$ cat config.mk
export PLATFORM = ihp-sg13g2
export DESIGN_NAME = overlap_buffer_writer
export DESIGN_NICKNAME = d
export VERILOG_FILES = /design/src/rtl/overlap_pkg.sv /design/src/rtl/segment_occupancy_counter.sv /design/src/rtl/overlap_buffer_writer.sv
export SDC_FILE = /design/constraint.sdc
export NUM_CORES = 1
export LEC_CHECK = 0
export BUFFER_PORTS_ARGS = -buffer_cell sg13g2_buf_2
export CORE_ASPECT_RATIO = 0.7
export CORE_MARGIN = 22
export CORE_UTILIZATION = 47
export DETAILED_ROUTE_END_ITERATION = 10
export PLACE_DENSITY = 0.79
export SETUP_SLACK_MARGIN = 0.15
export SYNTH_ARGS = -nofsm -noshare
export SYNTH_HDL_FRONTEND = slang
export SYNTH_SLANG_ARGS = --single-unit
export TNS_END_PERCENT = 10
$ cat constraint.sdc
create_clock -name clk -period 1.03 [get_ports clk]
set_input_delay 0.0515 -clock clk [delete_from_list [all_inputs] [get_ports clk]]
set_output_delay 0.0515 -clock clk [all_outputs]
set_load 0.1 [all_outputs]
$ cat src/rtl/overlap_pkg.sv
// overlap_pkg
//   Memory map shared by the overlap-buffer writer and the overlap/add reader.
//   The 4K-word window memory is split into NUM_SEGS ring segments of
//   WINDOW_SIZE words each; a word address is {segment, word index}.
package overlap_pkg;

  localparam int unsigned WORD_LENGTH      = 16;
  localparam int unsigned HALF_WINDOW_SIZE = 512;
  localparam int unsigned WINDOW_SIZE      = 2 * HALF_WINDOW_SIZE;
  localparam int unsigned WORD_BITS        = $clog2(WINDOW_SIZE);
  localparam int unsigned SEG_BITS         = 2;
  localparam int unsigned NUM_SEGS         = 2 ** SEG_BITS;
  localparam int unsigned SEG_ADDR_BITS    = SEG_BITS + WORD_BITS;

  typedef logic [SEG_BITS-1:0]      seg_t;
  typedef logic [WORD_BITS-1:0]     word_t;
  typedef logic [SEG_ADDR_BITS-1:0] seg_addr_t;

  // Segment-relative word address, before any base offset is applied.
  function automatic seg_addr_t seg_addr(input seg_t seg, input word_t word);
    return {seg, word};
  endfunction

endpackage

$ cat src/rtl/segment_occupancy_counter.sv
// segment_occupancy_counter
//   Counts complete windows held in the ring, 0..2**SEG_BITS.
//   Ports:
//     clk, rst  : clock, synchronous active-high reset
//     inc_i     : a window was committed this cycle
//     dec_i     : the reader freed the oldest segment this cycle
//     count_o   : windows currently held
//     full_o    : every segment holds an unread window
//   An increment is ignored when full and a decrement when empty; when both
//   take effect in the same cycle the count is unchanged.
module segment_occupancy_counter #(
  parameter int unsigned SEG_BITS = 2
) (
  input  logic              clk,
  input  logic              rst,
  input  logic              inc_i,
  input  logic              dec_i,
  output logic [SEG_BITS:0] count_o,
  output logic              full_o
);

  localparam logic [SEG_BITS:0] FULL_CNT = (SEG_BITS + 1)'(2 ** SEG_BITS);

  logic [SEG_BITS:0] count_q, count_d;
  logic              inc_eff, dec_eff;

  always_comb begin
    inc_eff = inc_i && (count_q != FULL_CNT);
    dec_eff = dec_i && (count_q != '0);
    count_d = count_q;
    unique case ({inc_eff, dec_eff})
      2'b10:   count_d = count_q + 1'b1;
      2'b01:   count_d = count_q - 1'b1;
      default: count_d = count_q;
    endcase
  end

  always_ff @(posedge clk) begin
    if (rst) count_q <= '0;
    else     count_q <= count_d;
  end

  assign count_o = count_q;
  assign full_o  = (count_q == FULL_CNT);

endmodule

$ cat src/rtl/overlap_buffer_writer.sv
// overlap_buffer_writer
//   Writes windowed IMDCT samples into the shared window memory, one window
//   per ring segment, and tracks how many complete windows are held.
//   Ports:
//     clk, rst        : clock, synchronous active-high reset
//     in_valid/ready  : sample stream handshake; ready drops when all
//                       segments hold unread windows
//     in_data/in_last : sample and end-of-window marker
//     frame_release   : reader pulse freeing the oldest complete segment
//     mem_we/addr/wdata : registered memory write, one cycle after accept
//     write_seg       : segment currently being filled
//     frames_full     : complete windows held
//     frame_done      : pulse aligned with the write that completes a window
//     err_framing     : pulse aligned with a write whose in_last disagrees
//                       with its position in the window
module overlap_buffer_writer
  import overlap_pkg::*;
#(
  parameter int unsigned             WORD_LENGTH = overlap_pkg::WORD_LENGTH,
  parameter int unsigned             WINDOW_SIZE = overlap_pkg::WINDOW_SIZE,
  parameter int unsigned             SEG_BITS    = overlap_pkg::SEG_BITS,
  parameter int unsigned             ADDR_WIDTH  = 16,
  parameter logic [ADDR_WIDTH-1:0]   ADDR_BASE   = '0
) (
  input  logic                   clk,
  input  logic                   rst,
  input  logic                   in_valid,
  output logic                   in_ready,
  input  logic [WORD_LENGTH-1:0] in_data,
  input  logic                   in_last,
  input  logic                   frame_release,
  output logic                   mem_we,
  output logic [ADDR_WIDTH-1:0]  mem_addr,
  output logic [WORD_LENGTH-1:0] mem_wdata,
  output logic [SEG_BITS-1:0]    write_seg,
  output logic [SEG_BITS:0]      frames_full,
  output logic                   frame_done,
  output logic                   err_framing
);

  localparam int unsigned          IDX_BITS = $clog2(WINDOW_SIZE);
  localparam logic [IDX_BITS-1:0]  LAST_IDX = IDX_BITS'(WINDOW_SIZE - 1);

  logic [IDX_BITS-1:0]    word_q, word_d;
  logic [SEG_BITS-1:0]    seg_q, seg_d;
  logic                   mem_we_q, mem_we_d;
  logic [ADDR_WIDTH-1:0]  mem_addr_q, mem_addr_d;
  logic [WORD_LENGTH-1:0] mem_wdata_q, mem_wdata_d;
  logic                   done_q, done_d;
  logic                   err_q, err_d;

  logic accept, at_end, commit, seg_full;

  segment_occupancy_counter #(
    .SEG_BITS (SEG_BITS)
  ) u_occupancy (
    .clk     (clk),
    .rst     (rst),
    .inc_i   (commit),
    .dec_i   (frame_release),
    .count_o (frames_full),
    .full_o  (seg_full)
  );

  assign in_ready = !seg_full;

  always_comb begin
    accept = in_valid && in_ready;
    at_end = (word_q == LAST_IDX);
    commit = accept && at_end;

    word_d      = word_q;
    seg_d       = seg_q;
    mem_addr_d  = mem_addr_q;
    mem_wdata_d = mem_wdata_q;
    mem_we_d    = accept;
    done_d      = commit;
    // A mismatch either way flags an error; only the last index commits.
    err_d       = accept && (in_last != at_end);

    if (accept) begin
      mem_addr_d  = ADDR_BASE + ADDR_WIDTH'(seg_addr(seg_q, word_q));
      mem_wdata_d = in_data;
      // An early in_last abandons the partial window in the same segment.
      if (at_end || in_last) word_d = '0;
      else                   word_d = word_q + 1'b1;
    end
    if (commit) seg_d = seg_q + 1'b1;
  end

  always_ff @(posedge clk) begin
    if (rst) begin
      word_q      <= '0;
      seg_q       <= '0;
      mem_we_q    <= 1'b0;
      mem_addr_q  <= '0;
      mem_wdata_q <= '0;
      done_q      <= 1'b0;
      err_q       <= 1'b0;
    end else begin
      word_q      <= word_d;
      seg_q       <= seg_d;
      mem_we_q    <= mem_we_d;
      mem_addr_q  <= mem_addr_d;
      mem_wdata_q <= mem_wdata_d;
      done_q      <= done_d;
      err_q       <= err_d;
    end
  end

  assign mem_we      = mem_we_q;
  assign mem_addr    = mem_addr_q;
  assign mem_wdata   = mem_wdata_q;
  assign write_seg   = seg_q;
  assign frame_done  = done_q;
  assign err_framing = err_q;

endmodule

---- Word level (Yosys, flattened, before mapping) ----
Index checks and enable logic that the tools add are counted.
storage, ports and cells
  bits in registers ....................... 46
  input bits .............................. 21
  output and inout bits ................... 41
  logic and storage cells ................. 29
operators by class
  $add $sub $neg .......................... 4
  eq/ne operators ......................... 6
  multiplexer cells ....................... 2
  reductions and logical operators ........ 9
operators with widths
  kind                                              number
  adder 10 x 1 -> 10 bit, second input constant     1
  == test 10 bit, second input constant             1
  2-to-1 mux 10 bit                                 1
  one-hot mux 3 bit (2 select lines)                1
  logical AND 1 bit                                 5
  adder 3 x 1 -> 3 bit, second input constant       1
  == test 3 bit, second input constant              1
  != test 3 bit, second input constant              1
  nonzero test 3 bit                                1
  subtractor 3 x 1 -> 3 bit, second input constant  1
  adder 2 x 1 -> 2 bit, second input constant       1
  == test 2 x 1 -> 1 bit, second input constant     1
  == test 2 bit, second input constant              1
  nonzero test 2 bit                                1
  zero test 1 bit                                   1
  logical OR 1 bit                                  1
  != test 1 bit                                     1

---- Longest topological paths before layout ----
Gate-level depths: netlist (run 1).
  depth in word-level cells ............... 7
  depth in mapped cells ................... 6
  gate-level depth less buffers ........... 5

---- Modules after synthesis ----
A second synthesis (run 1) with hierarchy kept.
unflattened totals
  cell total of the unflattened synthesis .. 250
  area, all modules ....................... 4078.7 sq um
by module, submodules not included
  module                     instances  cells an instance  area each (sq um)  sequential area each (sq um)
  overlap_buffer_writer      1          222                3679.5             2106.5
  segment_occupancy_counter  1          28                 399.2              147.0

---- Worst setup path before layout (run 1) ----
Ideal clock, no wire load.
  kind .................................... reg-to-reg
  start point ............................. reg u_occupancy.count_q[0], in the netlist u_occupancy.count_o[0]
  end point ............................... reg word_q[7]
  setup time .............................. 0.130 ns
  data arrival time ....................... 1.243 ns
  data required time ...................... 0.900 ns
  slack ................................... -0.343 ns
  stages on the path, launching flop included .. 7
  path buffers ............................ 1
  clock period less this slack ............ 1.373 ns
  cell sequence ........................... dfrbpq_1 -> nor2_1 -> a21o_1 -> buf_2 -> nor4_1 -> a21oi_1 -> nor3_1
on the way
  longest elaborated chain between the ends .. 3
RTL lines
  what                    RTL line                         RTL
  start, declared         segment_occupancy_counter.sv:24  logic [SEG_BITS:0] count_q, count_d;
  start signal, assigned  segment_occupancy_counter.sv:40  else count_q <= count_d;
  == test 3 bit           segment_occupancy_counter.sv:44  assign full_o = (count_q == FULL_CNT);
  zero test 1 bit         overlap_buffer_writer.sv:65      assign in_ready = !seg_full;
  logical AND 1 bit       overlap_buffer_writer.sv:68      accept = in_valid && in_ready;
  end signal, assigned    overlap_buffer_writer.sv:101     word_q <= word_d;
  end, declared           overlap_buffer_writer.sv:44      logic [IDX_BITS-1:0] word_q, word_d;
No other way between the ends.
A chain may end at the register's enable or synchronous reset.

---- Worst setup path after layout (run 1) ----
  start point ............................. reg word_q[1]
  end point ............................... reg u_occupancy.count_q[2], in the netlist u_occupancy.count_o[2]
on the way
  longest elaborated chain between the ends .. 5
  elaborated cells on any way between the ends .. 7
  those cells by class .................... eq/ne: 3; mux: 1; reduce/logical: 3
RTL lines
  what                                                                      RTL line                         RTL
  == test 10 bit *                                                          overlap_buffer_writer.sv:69      at_end = (word_q == LAST_IDX);
  logical AND 1 bit *                                                       overlap_buffer_writer.sv:70      commit = accept && at_end;
  logical AND 1 bit *                                                       segment_occupancy_counter.sv:28  inc_eff = inc_i && (count_q != FULL_CNT);
  == test 2 x 1 -> 1 bit or == test 2 bit (tied branches)                   segment_occupancy_counter.sv:31  unique case ({inc_eff, dec_eff})
  one-hot mux 3 bit (2 select lines) or nonzero test 2 bit (tied branches)  n/a
Every way passes the cells marked *; elsewhere a longest branch is shown, timed or not.

==> impl_metrics.json, run 1 <==
{
  "clk_path_buf_depth": 2,
  "grt_pass1_wl_um": 12400,
  "cts_tree": "done",
  "post-route-util_pct": 73.5,
  "vdd_drop_max_mv": 5.63,
  "vias_per_cell": 4.82,
  "drt_iter0_drc": 104,
  "min_period_over_period_pct": 105,
  "clock_latency_ns": 0.23,
  "power_frac_seq_pct": 67.1,
  "start_util_pct": 49.6,
  "syn_area_um2": 3830,
  "arrival_ns": 1.18,
  "fin_worst_skew_ns": 0.00706,
  "yosys.area_share.xor_xnor_pct": 3.79,
  "antenna_left": 0,
  "stdcell_area_um2": 5680,
  "clk_root_buffer_cell": "buf_4",
  "yosysMostFrequentCell": "nand2_1",
  "maxCapViolations": 0,
  "drv_fanout": 0,
  "max_freq_mhz": 925,
  "synth_top_area_share_pct": 58.9,
  "area_growth_pct": 48.3,
  "endpoint_kind": "flip-flop",
  "first_pass_iters": 4,
  "drv_slew": 0,
  "antenna_found_initial": 0,
  "rrSetupSlack_ns": -0.05,
  "dp.cells": 348,
  "rsz0062_at_grt": "yes",
  "rows": 19,
  "power.switching_uw": 692,
  "wl_per_cell_um": 21.6,
  "grt_pass1_vias": 1997,
  "clkTransAtPathRegs_ns": 0.05,
  "dp_hpwl_um": 6080,
  "ys_seq_area_share_pct": 58.9,
  "vias": 1870,
  "setup_violations": 6,
  "drc": 0,
  "internal-power_mw": 2.99,
  "core_region_area_um2": 7720,
  "slew-limit-headroom_pct": 90.2,
  "rr_worst_depth": 5,
  "crit_fanout": 5,
  "critPathLaunchType": "flip-flop",
  "synthTopCellsByArea": "dfrbpq_1, nand2_1, a21oi_1",
  "whs_path_depth": 3,
  "swShare_pct": 18.8,
  "grt_max_degree": 9,
  "cts_sinks": 46,
  "min_path_type": "in2reg",
  "final_nets": 404,
  "fin_ws_ns": -0.0515,
  "worstPathCellList": "nand4_1 > nor3_2 > and2_2 > a21oi_2 > nor4_2",
  "track_usage_pct": 6.17,
  "powerDensity_nw_per_um2": 648,
  "synth-main-ff-cell": "dfrbpq_1",
  "drt-total-wl_um": 8360,
  "wl_metal2_um": 4840,
  "critPathRequiredTime_ns": 1.13,
  "placed_cell_area_um2": 4880,
  "hold_viol": 0,
  "numCtsBuffers": 9,
  "die_width_um": 152,
  "min_period_ns": 1.08,
  "dieArea_um2": 18200,
  "layout.cells.non_filler": 388,
  "htreeDepth": 3,
  "ys_warn_count": 1,
  "wl_metal4_um": 155,
  "place_ws_ns": -0.0490,
  "synthMuxAreaShare_pct": 0,
  "critPathKind": "reg2reg",
  "violations": "negative setup slack",
  "power_mw": 3.68,
  "critical-path-max-stage-delay_ns": 0.19,
  "synthTopCellsByCount": "nand2_1, dfrbpq_1, a21oi_1",
  "drive_above_1_share_pct": 31.7,
  "die_h_um": 120,
  "p_leak_nw": 170,
  "clockPowerShare_pct": 21.2,
  "cpMaxStageDelayCell": "dfrbpq_1",
  "worst_pin_slew_ns": 0.246,
  "synthCells": 227,
  "n_tap_cell": 0,
  "power_frac_comb_pct": 11.8,
  "metal3WireLength_um": 3370,
  "synth_area_leader_cell": "dfrbpq_1",
  "fillers": 329,
  "synth_compound_area_share_pct": 10.6,
  "synth_area_per_cell_um2": 16.9,
  "synthDistinctLibCells": 26,
  "gp_routability_congestion": 0.535,
  "yosys_register_bits": 46,
  "synth_simple_gate_area_share_pct": 22.1,
  "outcome": "finished with violations",
  "pin_count": 62,
  "overflow": 0,
  "port_buffers": 57,
  "synth_comb_area_leader": "simple AND/OR/NAND/NOR gates",
  "antenna_cells": 0
}
-- cells in the final DEF (no fill, tap or decap), drive strengths merged, types with 4 or more instances in the layout --
master       netlist  routed
nor3               5       5
nand3              4       4
nor2              20      20
tiehi              1      46
nand2             61      61
a21oi             37      37
dlygate4sd3        0      15
xor2               7       7
o21ai              5       5
dfrbpq            46      46
inv                5       7
tielo              1       4
buf               16     112
-- registers in the layout, indices dropped and copies added (netlist names) --
register,flops
frame_done,1
mem_wdata,16
write_seg,2
mem_we,1
mem_addr,12
word_q,10
u_occupancy.count_o,3
err_framing,1
-- power groups by stage --
stage	Sequential, mW	Clock (mW)	Combinational [mW]
after floorplan	2.62	0	0.118
after global placement	2.50	0	0.337
after detailed placement	2.50	0	0.342
after CTS	2.47	0.798	0.379
after global routing	2.46	0.865	0.460
final	2.47	0.778	0.434
-- layer usage --
metal	GRT usage, %	vias up	share of wire [%]
Metal1	-	1040	-
Metal3	9.15	32	40
Metal4	0	0	1.9
Metal2	16.6	798	58
Metal5	0	-	0
-- area by class of cell --
class                      instances  area, um^2  area share, %
sequential                        46        2260           39.8
multi-input combinational        158        1530           26.9
timing repair buffer             113        1320           23.3
tie                               50         363           6.39
clock buffer                      14         167           2.94
inverter                           5        27.2          0.479
clock inverter                     2        10.9          0.192
-- cells by family (layout without fill, tap and decap cells) --
family	after synthesis	count (layout)
AO/OA/AOI/OAI	43	43
flip-flops	46	46
XOR/XNOR	10	10
AND/OR/NAND/NOR	105	105
buffers and inverters	21	134
other	2	50
-- worst paths after layout --
kind / end / from
worst max-delay path: u_occupancy.count_o[2] / word_q[1]
worst min-delay path: mem_wdata[1] / in_data[1]
worst max register to register: u_occupancy.count_o[2] / word_q[1]
worst min register to register: mem_addr[6] / mem_addr[6]
-- critical path, delay by kind of cell (launching register included) --
family          cells  cell delay, ns
simple gates        4            0.68
flops               1            0.19
compound gates      1            0.08
-- stage by stage --
| stage | TNS, ns | hold slack [ns] |
|---|---|---|
| 2_1_floorplan | -1.46 | 0.115 |
| 3_3_place_gp | 0 | 0.221 |
| 3_5_place_dp | -0.0765 | 0.223 |
| 4_1_cts | -0.0224 | 0.000668 |
| 5_1_grt | -1.15 | 0.00419 |
| 6_report | -0.203 | 0.0108 |
-- repair_timing --
action / 4_1_cts / 5_1_grt
hold buffers: 15 / 0
pin swaps: 11 / 18
setup endpoints to repair: 45 / 46
gates resized for setup: 4 / 48
setup buffers: 1 / 8
endpoints found under the hold margin: 15 / 0
(Power assumes the default switching activity.)
==> run 2, diff against run 1 <==
- GPL_TIMING_DRIVEN: unset -> 0
==> impl_metrics.json, run 2 (synthesized netlist as in run 1, its figures left out) <==
{
  "core_region_area_um2": 7720,
  "stdcell_area_um2": 6140,
  "dieArea_um2": 18200,
  "grt_pass1_vias": 2198,
  "whs_path_depth": 3,
  "die_width_um": 152,
  "hp-start": "in_data[13]",
  "drt_iter0_drc": 156,
  "die_h_um": 120,
  "cpLargestDelayFamily": "simple AND/OR/NAND/NOR gates",
  "clock_latency_ns": 0.24,
  "track_usage_pct": 7.80,
  "fin_ws_ns": -0.113,
  "start_util_pct": 49.6,
  "outcome": "finished with violations",
  "antenna_left": 0,
  "overflow": 0,
  "critPathLaunchType": "flip-flop",
  "vias_per_cell": 5.36,
  "drc": 0,
  "clkTransAtPathRegs_ns": 0.05,
  "largest_reg_flops": 16,
  "endpoint_kind": "flip-flop",
  "drv_fanout": 0,
  "whs_endpoint": "mem_wdata[13]",
  "multi_input_area_um2": 1650,
  "worstPathCellList": "nand4_1 > buf_1 > nor3_2 > buf_1 > nand3_1 > xor2_1 > nor2_1",
  "cts_tree": "done",
  "worst_pin_slew_ns": 0.236,
  "fillers": 264,
  "wl_per_cell_um": 26.8,
  "gp_routability_congestion": 0.535,
  "dp_hpwl_um": 6210,
  "final_nets": 418,
  "clk_root_buffer_cell": "buf_4",
  "max_freq_mhz": 875,
  "powerDensity_nw_per_um2": 618,
  "maxCapViolations": 0,
  "critPathKind": "reg2reg",
  "vdd_drop_max_mv": 10.5,
  "rows": 19,
  "fin_worst_skew_ns": 0.00727,
  "setup_violations": 16,
  "pin_count": 62,
  "seq_area_um2": 2270,
  "rsz0062_at_grt": "yes",
  "cpMostUsedCell": "buf_1",
  "numCtsBuffers": 9,
  "cpMaxStageDelayCell": "dfrbpq_2",
  "layout_commonest_cell": "buf_2",
  "grt_pass1_wl_um": 15500,
  "final_cell_mix": "buf_2, tiehi, buf_1",
  "min_path_type": "in2reg",
  "critical-path-max-stage-delay_ns": 0.21,
  "drv_slew": 0,
  "rrSetupSlack_ns": -0.11,
  "antenna_found_initial": 0,
  "violations": "negative setup slack",
  "tns_ns": -0.947,
  "grt_max_degree": 9,
  "rr_worst_depth": 7,
  "min_period_ns": 1.14,
  "drt-total-wl_um": 10800,
  "n_tap_cell": 0,
  "crit_fanout": 4,
  "cts_sinks": 46,
  "r2r_end": "write_seg[1]",
  "clk_path_buf_depth": 2,
  "slew-limit-headroom_pct": 90.6,
  "hold_viol": 0,
  "drive_above_1_share_pct": 39.8,
  "arrival_ns": 1.26,
  "htreeDepth": 3,
  "path_buf_inv": 2,
  "min_period_over_period_pct": 111,
  "port_buffers": 57,
  "vias": 2154,
  "antenna_cells": 0,
  "reg2reg_from": "word_q[4]",
  "placed_cell_area_um2": 4810,
  "critPathRequiredTime_ns": 1.14,
  "p_leak_nw": 160,
  "first_pass_iters": 4,
  "area_growth_pct": 60.3
}
==> run 2: where the power goes <==
group          internal (mW)  total, mW  switching [mW]
logic                  0.193      0.513           0.320
registers               2.46       2.47          0.0189
clock network          0.382      0.803           0.422
==> run 2: worst max path at each step <==
stage	startpoint	endpoint	slack [ns]	depth (start not counted)
final	word_q[4]	write_seg[1]	-0.11	7
after floorplan	u_occupancy.count_o[0]	word_q[7]	-0.06	6
after CTS	word_q[4]	write_seg[1]	-0.06	6
after global routing	word_q[4]	write_seg[1]	-0.19	7
after detailed placement	u_occupancy.count_o[0]	mem_wdata[13]	-0.35	8
after global placement	word_q[1]	u_occupancy.count_o[2]	-0.20	6
==> run 2: area by class of cell <==
cell class	instances	area share, %
tie	50	5.91
clock buffer	14	2.72
inverter	5	0.443
clock inverter	2	0.177
buffer	16	4.61
sequential	46	37.0
timing repair buffer	111	22.2
multi-input combinational	158	26.9
==> run 2: routing by layer <==
layer,vias to the layer above,global-route usage (%),wire length (um)
Metal1,1073,-,-
Metal2,973,21.3,5940
Metal3,108,11.3,4150
Metal4,0,0.130,670
Metal5,-,0,0
==> run 2: worst reg2reg max path, stage delays in order, from the launching register on <==
cell	delay, ns
dfrbpq_2	0.21
nand4_1	0.14
buf_1	0.10
nor3_2	0.14
buf_1	0.11
nand3_1	0.10
xor2_1	0.12
nor2_1	0.08
==> run 2: metrics by stage <==
stage / hold WS [ns] / total power, mW / setup WS [ns] / utilization [%] / cells
after floorplan: 0.115 / 2.74 / -0.0592 / - / 275
after global placement: 0.217 / 2.82 / -0.200 / 61.3 / 332
after detailed placement: 0.224 / 2.84 / -0.348 / 62.3 / 343
after CTS: 0.00905 / 3.75 / -0.0616 / 77.0 / 390
after global routing: 0.00576 / 3.89 / -0.188 / 79.5 / 402
final: 0.0190 / 3.79 / -0.113 / 79.5 / 402
==> run 2: timing repair <==
item	in CTS	in global routing
pin swaps	49	26
hold buffers	16	0
endpoints found under the hold margin	16	0
gates resized for setup	87	23
setup buffers	15	12
endpoints found under the setup margin	45	48
gates cloned	0	0
